**src/rtl/pc_unit_stack.sv**
```systemverilog
// Program counter with increment, jump, relative branch, call/return via an internal
// return-address stack, and stall. All state updates on the falling clock edge.
module pc_unit_stack #(
  parameter int              PC_W        = 16,
  parameter int              OFF_W       = 8,
  parameter int              STACK_DEPTH = 8,
  parameter logic [PC_W-1:0] RESET_VEC   = '0,
  localparam int             SP_W        = $clog2(STACK_DEPTH + 1),
  localparam int             AW          = $clog2(STACK_DEPTH)
) (
  input  logic             clk,
  input  logic             rst,
  input  logic             stall,
  input  logic             jmp_en,
  input  logic [PC_W-1:0]  jmp_addr,
  input  logic             br_en,
  input  logic [OFF_W-1:0] br_off,
  input  logic             call_en,
  input  logic             ret_en,
  output logic [PC_W-1:0]  pc,
  output logic [SP_W-1:0]  sp,
  output logic             stk_full,
  output logic             stk_empty,
  output logic             stk_ovf,
  output logic             stk_unf
);

  logic [PC_W-1:0] pc_q, pc_d;
  logic [SP_W-1:0] sp_q, sp_d;
  logic            ovf_q, ovf_d, unf_q, unf_d;
  logic [PC_W-1:0] stk_q [STACK_DEPTH];

  logic [PC_W-1:0] pc_inc;
  logic [PC_W-1:0] br_tgt;
  logic [SP_W-1:0] sp_m1;
  logic [AW-1:0]   wr_idx, rd_idx;
  logic            push;
  logic            full, empty;

  assign pc_inc = pc_q + PC_W'(1);
  assign br_tgt = pc_q + PC_W'($signed(br_off));
  assign sp_m1  = sp_q - SP_W'(1);
  // Both indices are in range whenever they are used: push only when not full, pop only when not empty.
  assign wr_idx = sp_q[AW-1:0];
  assign rd_idx = sp_m1[AW-1:0];
  assign full   = (sp_q == SP_W'(STACK_DEPTH));
  assign empty  = (sp_q == '0);

  always_comb begin
    pc_d  = pc_q;
    sp_d  = sp_q;
    ovf_d = ovf_q;
    unf_d = unf_q;
    push  = 1'b0;
    if (stall) begin
      pc_d = pc_q;
    end else if (ret_en) begin
      if (empty) begin
        pc_d  = pc_inc;
        unf_d = 1'b1;
      end else begin
        pc_d = stk_q[rd_idx];
        sp_d = sp_m1;
      end
    end else if (call_en) begin
      pc_d = jmp_addr;
      if (full) begin
        ovf_d = 1'b1;
      end else begin
        push = 1'b1;
        sp_d = sp_q + SP_W'(1);
      end
    end else if (jmp_en) begin
      pc_d = jmp_addr;
    end else if (br_en) begin
      pc_d = br_tgt;
    end else begin
      pc_d = pc_inc;
    end
  end

  always_ff @(negedge clk) begin
    if (rst) begin
      pc_q  <= RESET_VEC;
      sp_q  <= '0;
      ovf_q <= 1'b0;
      unf_q <= 1'b0;
    end else begin
      pc_q  <= pc_d;
      sp_q  <= sp_d;
      ovf_q <= ovf_d;
      unf_q <= unf_d;
    end
  end

  // Stack storage carries no reset; reset only has to suppress a push in flight.
  always_ff @(negedge clk) begin
    if (push && !rst) stk_q[wr_idx] <= pc_inc;
  end

  assign pc        = pc_q;
  assign sp        = sp_q;
  assign stk_full  = full;
  assign stk_empty = empty;
  assign stk_ovf   = ovf_q;
  assign stk_unf   = unf_q;

endmodule
```
**config.mk**
```make
export PLATFORM = ihp-sg13g2
export DESIGN_NAME = pc_unit_stack
export DESIGN_NICKNAME = d
export VERILOG_FILES = /design/src/rtl/pc_unit_stack.sv
export SDC_FILE = /design/constraint.sdc
export NUM_CORES = 1
export LEC_CHECK = 0
export ABC_CLOCK_PERIOD_IN_PS = 1780
export BUFFER_PORTS_ARGS = -buffer_cell sg13g2_buf_2
export CORE_ASPECT_RATIO = 0.6
export CORE_MARGIN = 20
export CORE_UTILIZATION = 47
export DETAILED_ROUTE_END_ITERATION = 6
export GPL_TIMING_DRIVEN = 0
export PLACE_DENSITY = 0.68
export SLEW_MARGIN = 30
export SYNTH_ARGS = -nofsm -noshare
export SYNTH_HDL_FRONTEND = slang
export SYNTH_SLANG_ARGS = --single-unit
```
**constraint.sdc**
```tcl
create_clock -name clk -period 1.78 [get_ports clk]
set_input_delay 0.356 -clock clk [delete_from_list [all_inputs] [get_ports clk]]
set_output_delay 0.356 -clock clk [all_outputs]
set_load 0.03 [all_outputs]
```
After elaboration in Yosys (flattened, before gate mapping)
Memories as Yosys holds them, arrays and structs flattened. Cells that the tools add are included.

Memories: 1. Register bits after elaboration: 22. Logic and storage cells: 36. Input port bits: 31. Memory bits (writable): 128. Output and inout bits: 24.

Memories: stk_q (words 8, width 16, rd ports 1, clocked after Yosys merged registers in 0, write ports 1, RTL line 31) `logic [PC_W-1:0] stk_q [STACK_DEPTH];`.

Multiplexer cells: 15. Equal/unequal tests: 3. Bitwise operators: 2. Add/subtract/negate cells: 4. Reductions and logical operators: 7.

Operator list (number): 16-bit 2-to-1 mux (5); 16-bit by 1-bit adder with 16-bit output (second input constant) (1); 16-bit adder (1); 4-bit 2-to-1 mux (4); 4-bit AND reduction (2); 1-bit 2-to-1 mux (6); 4-bit by 1-bit adder with 4-bit output (second input constant) (1); 4-bit equality test (second input constant) (1); 4-bit zero test (1); 2-bit != test (second input constant) (2); 4-bit by 1-bit subtractor with 4-bit output (second input constant) (1); 3-bit AND reduction (1); 1-bit inverter (2); 2-bit nonzero test (1); 1-bit logical AND (1); 1-bit zero test (1).

Depth between registers and ports, before layout
Gate-level depths: netlist of run 1.

Depth in word-level cells: 8. Depth in mapped cells: 11. Gate-level depth less buffers: 8.

==> reports/qor.yml, run 1 <==
yosysTopAreaCell: "dfrbpq_1"
synth_cells: 972
grt_pass1_wl_um: 70500
ant_nets: 0
syn_area_per_cell_um2: 16.1
drive_gt1_share_pct: 32.1
power_frac_comb_pct: 18.4
drv_fanout: 1
clock-root-buffer: "buf_8"
rows: 36
start_util_pct: 49.0
synth_top_area_share_pct: 46.9
wl_per_cell_um: 33.9
postLayoutCoreUtil_pct: 78.0
syn2layout_area_growth_pct: 59.2
dp_hpwl_um: 34400
violations: "max-fanout violations, negative setup slack"
clockBufferDepth: 3
top_layer: "Metal5"
crit_path_start_kind: "register"
end_kind: "output port"
wirelength_um: 52600
htreeDepth: 5
nets: 1573
power.internal_mw: 9.28
hold_path_class: "reg2reg"
synth_flop_cell: "dfrbpq_1"
worstPathArrival_ns: 2.19
placed_area_um2: 18500
metal4_length_um: 3710
power.net_switching_mw: 3.33
synth-seq-area-share_pct: 46.9
holdWs_ns: 0.283
die_h_um: 181
final_hold_viol_count: 0
gp_congestion: 0.500
wl_metal3_um: 24600
place_inst: 1244
grt.total_usage_pct: 12.5
p_seq_share_pct: 43.3
grt_start_max_net_pins: 17
rsz0062_at_grt: "yes"
drtPass1Iterations: 5
slew_viol_final: 0
ys_warn_count: 1
finalNonFillerCells: 1550
boundaryPins: 55
peakVddDrop_v: 0.0225
cts_buffers: 49
outcome: "finished, violations left"
cp_top_family: "buffers and inverters"
die_w_um: 276
numPortBuffers: 49
relSlewSlack_pct: 86.9
fin_skew_ns: 0.0254
routed_via_density: 6.16
worstPathMaxFanout: 2
drcViolationCount: 0
num_vias: 9549
coreArea_um2: 32000
grt_pass1_vias: 9254
drtIter0Drc: 737
worst-setup-path-type: "reg2out"
p_leak_nw: 718
final_area_um2: 25000
p_sw_share_pct: 26.4
gr-total-overflow: 0
clk_latency_ns: 0.41
synth_area_leaders: "dfrbpq_1 (47%), o21ai_1 (7.1%), nand2_1 (6.1%), a21oi_1 (5.5%), mux2_1 (5.4%)"
crit_slowest_cell: "dfrbpq_2"
crit_buf_inv: 6
powerDensity_nw_per_um2: 505
antenna_cells: 0
syn-cell-area_um2: 15700
critPathMaxStageDelay_ns: 0.19
worst-slew-pin-transition_ns: 0.328
max_cap_viol_count: 0
pwr-share-clk_pct: 38.3
die-area_um2: 50100
pre_cts_ws_ns: -1.09
cts.sinks: 150
setup_viol: 171
crit_chain: "buf_8 -> buf_16 -> nor3_2 -> nand2b_1 -> buf_4 -> inv_4 -> buf_8 -> buf_16"
grt_antenna_before_repair: 0
path_clk_slew_ns: 0.02
wl_metal2_um: 22700
yosysUniqueCellTypes: 37
cts_tree: "done"
fin_ws_ns: -0.768
taps: 0
crit_required_ns: 1.42
ys_seq_elements: 150
## timing repair
item,4_1_cts,5_1_grt
resized for setup,205,257
endpoints found under the setup margin,171,172
hold buffers,0,0
setup buffers,67,69
hold endpoints to repair,0,0
pin swaps,24,60
## logic make-up (layout without fill, tap and decap cells)
family / after synthesis / count (layout) / share of synthesized area, %
DFF: 150 / 150 / 46.9
and+or+nand+nor: 342 / 342 / 18.5
AOI/OAI and AO/OA: 269 / 269 / 16.6
buffers and inverters: 123 / 552 / 7.66
other: 1 / 150 / 0.0463
muxes: 55 / 55 / 7.38
xor gates and xnor gates: 32 / 32 / 2.96
## tightest hold or removal path, delay by kind of cell, from the launching register on
family / cells / cell delay [ns]
AO/OA/AOI/OAI: 1 / 0.04
AND/OR/NAND/NOR: 1 / 0.03
flip-flops: 1 / 0.18
## per-layer routing
metal,up-vias,global-route usage [%]
Metal4,88,0.301
Metal1,4481,-
Metal3,599,23.5
Metal2,4381,25.6
Metal5,-,0.599
## cells in the mapped netlist, types with 2 or more instances
master    count
nand2_2       2
inv_1        22
a221oi_1     13
mux2_1       47
and2_1       11
mux4_1        8
nand3b_1      2
and4_1        7
nor2_1       94
or3_1         4
xnor2_1      23
a22oi_1      32
nor4_2        4
dfrbpq_1    150
nor3_1       17
o21ai_1     122
nor2b_1       8
nand3_1      19
nor3_2        8
and3_1        4
a21o_1        5
a21oi_1      95
buf_1        36
inv_2         3
or2_1         5
nand2_1     131
xor2_1        9
buf_8        10
buf_4        10
a21oi_2       2
nand2b_1     16
nand4_1       8
buf_2        41
## layout by cell type, fill, tap and decap left out, types with 8 or more instances in the layout
cell type / n
buf_2: 61
buf_1: 96
xnor2_1: 23
buf_16: 69
mux4_1: 8
dfrbpq_1: 128
nand2_1: 70
a21oi_1: 44
o21ai_1: 122
and2_1: 9
nor2b_1: 8
nand4_1: 8
dfrbpq_2: 22
a221oi_1: 13
a21oi_2: 53
a22oi_1: 32
inv_1: 176
buf_4: 23
nand3_1: 19
nand2b_1: 16
tiehi: 150
buf_8: 119
xor2_1: 9
nor2_2: 54
mux2_1: 47
nand2_2: 63
nor3_2: 18
nor2_1: 41
## final timing paths
kind | from | end | slack [ns] | cells after the start
min | stk_q[7][3]$_DFFE_NP_ | stk_q[7][3]$_DFFE_NP_ | 0.28 | 2
max | sp[1]$_SDFFE_NP0P_ | stk_empty | -0.77 | 8
min reg2reg | stk_q[7][3]$_DFFE_NP_ | stk_q[7][3]$_DFFE_NP_ | 0.28 | 2
max reg2reg | pc[6]$_SDFFE_NP0N_ | pc[12]$_SDFFE_NP0N_ | -0.26 | 11
## sequential cells by signal, summed over array words and instances (netlist names)
signal   cells
stk_ovf      1
sp           4
pc          16
stk_q      128
stk_unf      1
## stage by stage
step / power, mW / TNS [ns]
5_1_grt: 13.0 / -37.15
3_3_place_gp: 7.39 / -87.11
4_1_cts: 12.1 / -33.87
2_1_floorplan: 6.95 / -53.53
3_5_place_dp: 7.51 / -120.42
6_report: 12.6 / -35.07
## power by group through the flow
stage,registers [mW],clock network [mW],logic [mW]
after floorplan,5.43,0.362,1.16
after global placement,5.44,0.362,1.59
after detailed placement,5.45,0.362,1.70
after CTS,5.42,4.68,1.95
after global routing,5.49,5.09,2.44
final,5.46,4.83,2.32
## layout make-up
| class | count | area (µm²) |
|---|---|---|
| multi-input cells | 698 | 7890 |
| flip-flops and latches | 150 | 7390 |
| fillers | 1196 | 7040 |
| repair buffers | 227 | 4130 |
| plain buffers | 92 | 1890 |
| clock buffers | 49 | 1500 |
| tie cells | 150 | 1090 |
| clock inverters | 160 | 871 |
| inverters | 24 | 201 |
Power figures use the tool's default switching activity.
==> run 2, diff against run 1 <==
==> constraint.sdc (replaced) <==
create_clock -name clk -period 1.78 [get_ports clk]
set_input_delay 0.356 -clock clk [delete_from_list [all_inputs] [get_ports clk]]
set_output_delay 0.356 -clock clk [all_outputs]
set_load 0.02 [all_outputs]
==> run 2 against run 1 <==
  * The flow still finishes with violations (max-fanout violations, negative setup slack)
  * Setup slack improved by 0.094 ns
  * Worst hold slack worse by 0.00062 ns
  * Non-clock buffer count increased by 20
  * Utilization is 1.6 points higher
  * Critical path depth unchanged
  * First-iteration DRC count is 2.2% higher
  * Global-route usage up 0.76 points
  * Sequential cell count is the same
  * Power grew 0.28%
  * Register-to-register slack hardly changed
  * Routed wire length grew 2.6%
  * Via count increased by 1.1%
  * Critical endpoint unchanged
==> reports/qor.yml, run 2 (synthesis results as in run 1) <==
multi_input_area_um2: 7990  # +1.1%
peakVddDrop_v: 0.00726  # -68%
crit_path_start_kind: "register"
final_common_cell: "inv_1"
setup_viol: 167  # -2.3%
crit_required_ns: 1.42  # about the same
coreArea_um2: 32000  # unchanged
regMostFlops: "stk_q"
start_util_pct: 49.0  # unchanged
largest_register_ffs: 128  # unchanged
path_clk_slew_ns: 0.02  # about the same
die_h_um: 181  # unchanged
wl_per_cell_um: 34.3  # +1.3%
seq_area_um2: 7390  # unchanged
cts.sinks: 150  # unchanged
drtIter0Drc: 753  # +2.2%
worst-setup-path-type: "reg2out"
fin_total_pwr_mw: 12.6  # +0.28%
drive_gt1_share_pct: 34.5  # +2.4 points
fin_ws_ns: -0.674  # +0.0941 ns
final_cell_mix: "inv_1 (177), tiehi (150), buf_8 (129)"
clk_latency_ns: 0.42  # about the same
final_hold_viol_count: 0  # unchanged
p_leak_nw: 691  # -3.8%
drv_fanout: 1  # unchanged
powerDensity_nw_per_um2: 496  # -1.8%
violations: "max-fanout violations, negative setup slack"
routed_via_density: 6.15  # -0.22%
cts_buffers: 49  # unchanged
pre_cts_ws_ns: -1.08  # +0.0113 ns
die_w_um: 276  # unchanged
drtPass1Iterations: 5  # unchanged
end_kind: "output port"
fin_skew_ns: 0.0340  # +0.00869 ns
fillCellCount: 1173  # -1.9%
cts_hold_buffers: 0  # unchanged
cts_tree: "done"
hold_path_class: "reg2reg"
numPortBuffers: 49  # unchanged
worstPathMaxFanout: 2  # unchanged
slew_viol_final: 0  # unchanged
wirelength_um: 53900  # +2.6%
gp_congestion: 0.500  # unchanged
ant_nets: 0  # unchanged
rows: 36  # unchanged
num_vias: 9651  # +1.1%
rsz0062_at_grt: "yes"
worstPathArrival_ns: 2.10  # -0.09 ns
htreeDepth: 5  # unchanged
grt_start_max_net_pins: 17  # unchanged
clock-root-buffer: "buf_8"
die-area_um2: 50100  # unchanged
clockBufferDepth: 3  # unchanged
grt_pass1_wl_um: 74400  # +5.6%
grt_pass1_vias: 9491  # +2.6%
grt.total_usage_pct: 13.2  # +0.76 points
drcViolationCount: 0  # unchanged
syn2layout_area_growth_pct: 62.5
nets: 1593  # +1.3%
antenna_cells: 0  # unchanged
boundaryPins: 55  # unchanged
outcome: "finished, violations left"
gr-total-overflow: 0  # unchanged
grt_antenna_before_repair: 0  # unchanged
relSlewSlack_pct: 87.4  # +0.53 points
dp_hpwl_um: 34200  # -0.64%
worst-slew-pin-transition_ns: 0.315  # -0.0133 ns
taps: 0  # unchanged
max_cap_viol_count: 0  # unchanged
==> run 2: changes by cell type in the layout (fill, tap and decap cells not counted), sizes merged <==
| cell | change |
|---|---|
| buf | +20 |
==> run 2: worst paths after layout <==
| check | startpoint | endpoint | slack [ns] | cells past startpoint |
|---|---|---|---|---|
| max | sp[1]$_SDFFE_NP0P_ | stk_empty | -0.67 | 8 |
| min | stk_q[4][1]$_DFFE_NP_ | stk_q[4][1]$_DFFE_NP_ | 0.28 | 2 |
| max reg2reg | pc[2]$_SDFFE_NP0N_ | pc[11]$_SDFFE_NP0N_ | -0.25 | 12 |
| min reg2reg | stk_q[4][1]$_DFFE_NP_ | stk_q[4][1]$_DFFE_NP_ | 0.28 | 2 |
==> run 2: power by group <==
part	internal, mW	switching, mW
combinational	1.12	1.23
clock	2.95	1.89
sequential	5.23	0.224
==> run 2: final cells by class <==
type                            instances  area share [%]
Clock inverter                        160            3.42
Timing Repair Buffer                  253            18.6
Tie cell                              150            4.27
Buffer                                 86            6.66
Sequential cell                       150            29.0
Multi-Input combinational cell        698            31.3
Clock buffer                           49            5.90
Inverter                               24           0.797
==> run 2: stage by stage <==
stage / area, µm² / hold WS, ns / setup TNS [ns] / cells / utilization (%)
finish: 25500 / 0.282 / -48.74 / 1570 / 79.6
global route: 25500 / 0.298 / -53.02 / 1570 / 79.6
CTS: 24400 / 0.284 / -40.97 / 1565 / 76.2
detailed placement: 18500 / 0.277 / -117.88 / 1244 / 57.9
global placement: 18000 / 0.271 / -88.72 / 1170 / 56.2
floorplan: 17500 / 0.262 / -53.46 / 1121 / -
==> run 2: routing by layer <==
| metal | vias to the layer above | track usage, % | routed length (µm) |
|---|---|---|---|
| Metal5 | - | 0.429 | 961 |
| Metal4 | 64 | 0.721 | 3570 |
| Metal3 | 604 | 24.1 | 25200 |
| Metal2 | 4450 | 28.0 | 24200 |
| Metal1 | 4533 | - | - |
==> run 2: repair_timing <==
item                       in CTS  in global routing
hold endpoints to repair        0                  0
setup endpoints to repair     171                174
resized for setup             360                148
setup buffers                 166                 37
pin swaps                      63                 57
==> run 2: critical path, stage by stage, from the launching register on <==
cell and delay, ns:
dfrbpq_2 0.19, buf_8 0.08, buf_16 0.07, nor3_2 0.13, nand2b_2 0.09, buf_8 0.10
inv_8 0.03, buf_16 0.07, buf_16 0.06
==> run 3, diff against run 2 <==
--- a/config.mk
+++ b/config.mk
@@ -7,11 +7,11 @@
 export LEC_CHECK = 0
 export ABC_CLOCK_PERIOD_IN_PS = 1780
 export BUFFER_PORTS_ARGS = -buffer_cell sg13g2_buf_2
-export CORE_ASPECT_RATIO = 0.6
 export CORE_MARGIN = 20
 export CORE_UTILIZATION = 47
 export DETAILED_ROUTE_END_ITERATION = 6
 export GPL_TIMING_DRIVEN = 0
+export MAX_ROUTING_LAYER = Metal4
 export PLACE_DENSITY = 0.68
 export SLEW_MARGIN = 30
 export SYNTH_ARGS = -nofsm -noshare
==> run 3 against run 2 <==
  * Critical path type unchanged
  * The flow still finishes with violations (max-fanout violations, negative setup slack)
  * Cell area decreased by 3.1%
  * Routed wire length decreased by 7.9%
  * Combinational power decreased by 4%
  * Clock power decreased by 1%
  * Global-route usage increased by 3.9 points
  * Sequential cell count unchanged
  * Critical endpoint unchanged
  * Largest power group unchanged
  * Worst hold slack improved by 0.00064 ns
==> reports/qor.yml, run 3 (synthesis results as in run 1) <==
outcome: "finished, violations left"
violations: "max-fanout violations, negative setup slack"
gr-usage-metal3_pct: 17.4  # -6.7 points
gr-total-overflow: 0  # unchanged
die_h_um: 223  # +23%
die-area_um2: 49600  # -0.96%
final_cell_mix: "inv_1 (177), tiehi (150), dfrbpq_1 (129)"
fillCellCount: 1241  # +5.8%
worst-slew-pin-transition_ns: 0.317  # +0.00169 ns
grt_start_max_net_pins: 17  # unchanged
crit_required_ns: 1.42  # about the same
seq_area_um2: 7390  # about the same
drtPass1Iterations: 5  # unchanged
cp_top_family: "buffers and inverters"
clockBufferDepth: 3  # unchanged
start_util_pct: 48.4  # -0.60 points
final_common_cell: "inv_1"
cp_common_cell: "buf_16"
rsz0062_at_grt: "yes"
grt_use_metal2_pct: 31.4  # +3.4 points
relSlewSlack_pct: 87.4  # about the same
routed_via_density: 6.28  # +2.1%
rr_worst_depth: 24  # +12
num_vias: 9874  # +2.3%
worstPathMaxFanout: 8  # +6
drcViolationCount: 0  # unchanged
multi_input_area_um2: 7850  # -1.7%
antenna_cells: 0  # unchanged
coreArea_um2: 32400  # +1.2%
dp_hpwl_um: 31500  # -7.7%
gp_congestion: 0.558  # +12%
grt_pass1_wl_um: 67900  # -8.8%
postLayoutCoreUtil_pct: 76.2  # -3.5 points
drtIter0Drc: 930  # +24%
die_w_um: 223  # -19%
crit_slowest_cell: "dfrbpq_2"
drive_gt1_share_pct: 30.8  # -3.8 points
end_kind: "output port"
grt_antenna_before_repair: 0  # unchanged
final_hold_viol_count: 0  # unchanged
worst-setup-path-type: "reg2out"
drv_fanout: 1  # unchanged
clk_latency_ns: 0.42  # about the same
wl_per_cell_um: 31.6  # -8.1%
min_path_cells: 2  # unchanged
slew_viol_final: 0  # unchanged
largest_register_ffs: 128  # unchanged
numPortBuffers: 49  # unchanged
powerDensity_nw_per_um2: 506  # +2.0%
cts.sinks: 150  # unchanged
fin_skew_ns: 0.0349  # +0.000824 ns
hold_path_class: "reg2reg"
clock-root-buffer: "buf_8"
fin_ws_ns: -0.696  # -0.0224 ns
cp.depth: 8  # unchanged
wirelength_um: 49700  # -7.9%
regMostFlops: "stk_q"
critPathMaxStageDelay_ns: 0.18  # about the same
ant_nets: 0  # unchanged
taps: 0  # unchanged
setup_viol: 172  # +3.0%
cts_tree: "done"
pre_cts_ws_ns: -1.10  # -0.0137 ns
gr-usage-metal4_pct: 2.41  # +1.7 points
worstPathArrival_ns: 2.12  # +0.02 ns
syn2layout_area_growth_pct: 57.4
peakVddDrop_v: 0.00992  # +37%
nets: 1596  # +0.19%
crit_buf_inv: 6  # unchanged
path_clk_slew_ns: 0.03  # about the same
grt.busiest_layer: "Metal2"
crit_chain: "buf_4 -> buf_16 -> nor3_2 -> nand2b_1 -> buf_1 -> inv_2 -> buf_8 -> buf_16"
boundaryPins: 55  # unchanged
p_leak_nw: 751  # +8.7%
crit_path_start_kind: "register"
rows: 47  # +31%
cts_buffers: 49  # unchanged
grt.total_usage_pct: 17.1  # +3.9 points
htreeDepth: 5  # unchanged
max_cap_viol_count: 0  # unchanged
grt_pass1_vias: 9288  # -2.1%
==> run 3: power breakdown <==
group | internal [mW] | switching, mW | total [mW]
logic | 1.09 | 1.16 | 2.25
clock network | 2.95 | 1.83 | 4.79
registers | 5.23 | 0.233 | 5.46
==> run 3: final timing paths <==
check	startpoint	endpoint	slack [ns]
worst max-delay path	sp[0]$_SDFFE_NP0P_	stk_empty	-0.70
worst min-delay path	stk_q[4][1]$_DFFE_NP_	stk_q[4][1]$_DFFE_NP_	0.28
worst max register to register	sp[0]$_SDFFE_NP0P_	pc[15]$_SDFFE_NP0N_	-0.45
worst min register to register	stk_q[4][1]$_DFFE_NP_	stk_q[4][1]$_DFFE_NP_	0.28
==> run 3: area by class of cell <==
| type | count | area share, % |
|---|---|---|
| tie cells | 150 | 4.41 |
| clock buffers | 49 | 6.09 |
| multi-input cells | 698 | 31.8 |
| plain buffers | 91 | 6.99 |
| clock inverters | 160 | 3.53 |
| repair buffers | 251 | 16.5 |
| inverters | 24 | 0.728 |
| flip-flops and latches | 150 | 29.9 |
==> run 3: what timing repair did <==
action                     4_1_cts  5_1_grt
gates resized for setup        220      170
setup buffers                  119       52
pin swaps                       33       50
setup endpoints to repair      169      174
hold buffers                     0        0
==> run 3: worst min-delay path, stage by stage, from the launching register on <==
cell and delay [ns]:
dfrbpq_1 0.18, nand2_2 0.03, o21ai_1 0.04
==> run 3: through the flow <==
step	hold slack (ns)	cell area, µm²	cells	setup TNS [ns]	power (mW)
final	0.283	24700	1573	-39.39	12.5
after global routing	0.290	24700	1573	-46.57	13.0
after CTS	0.283	23400	1555	-41.44	12.1
after detailed placement	0.276	18500	1244	-116.45	7.47
after global placement	0.272	18000	1170	-90.45	7.35
after floorplan	0.262	17500	1121	-53.46	6.93
==> run 3: routing by layer <==
layer   wire, µm  part of all wire (%)
Metal4      6140                    12
Metal2     24700                    50
Metal5         0                     0
Metal3     18800                    38
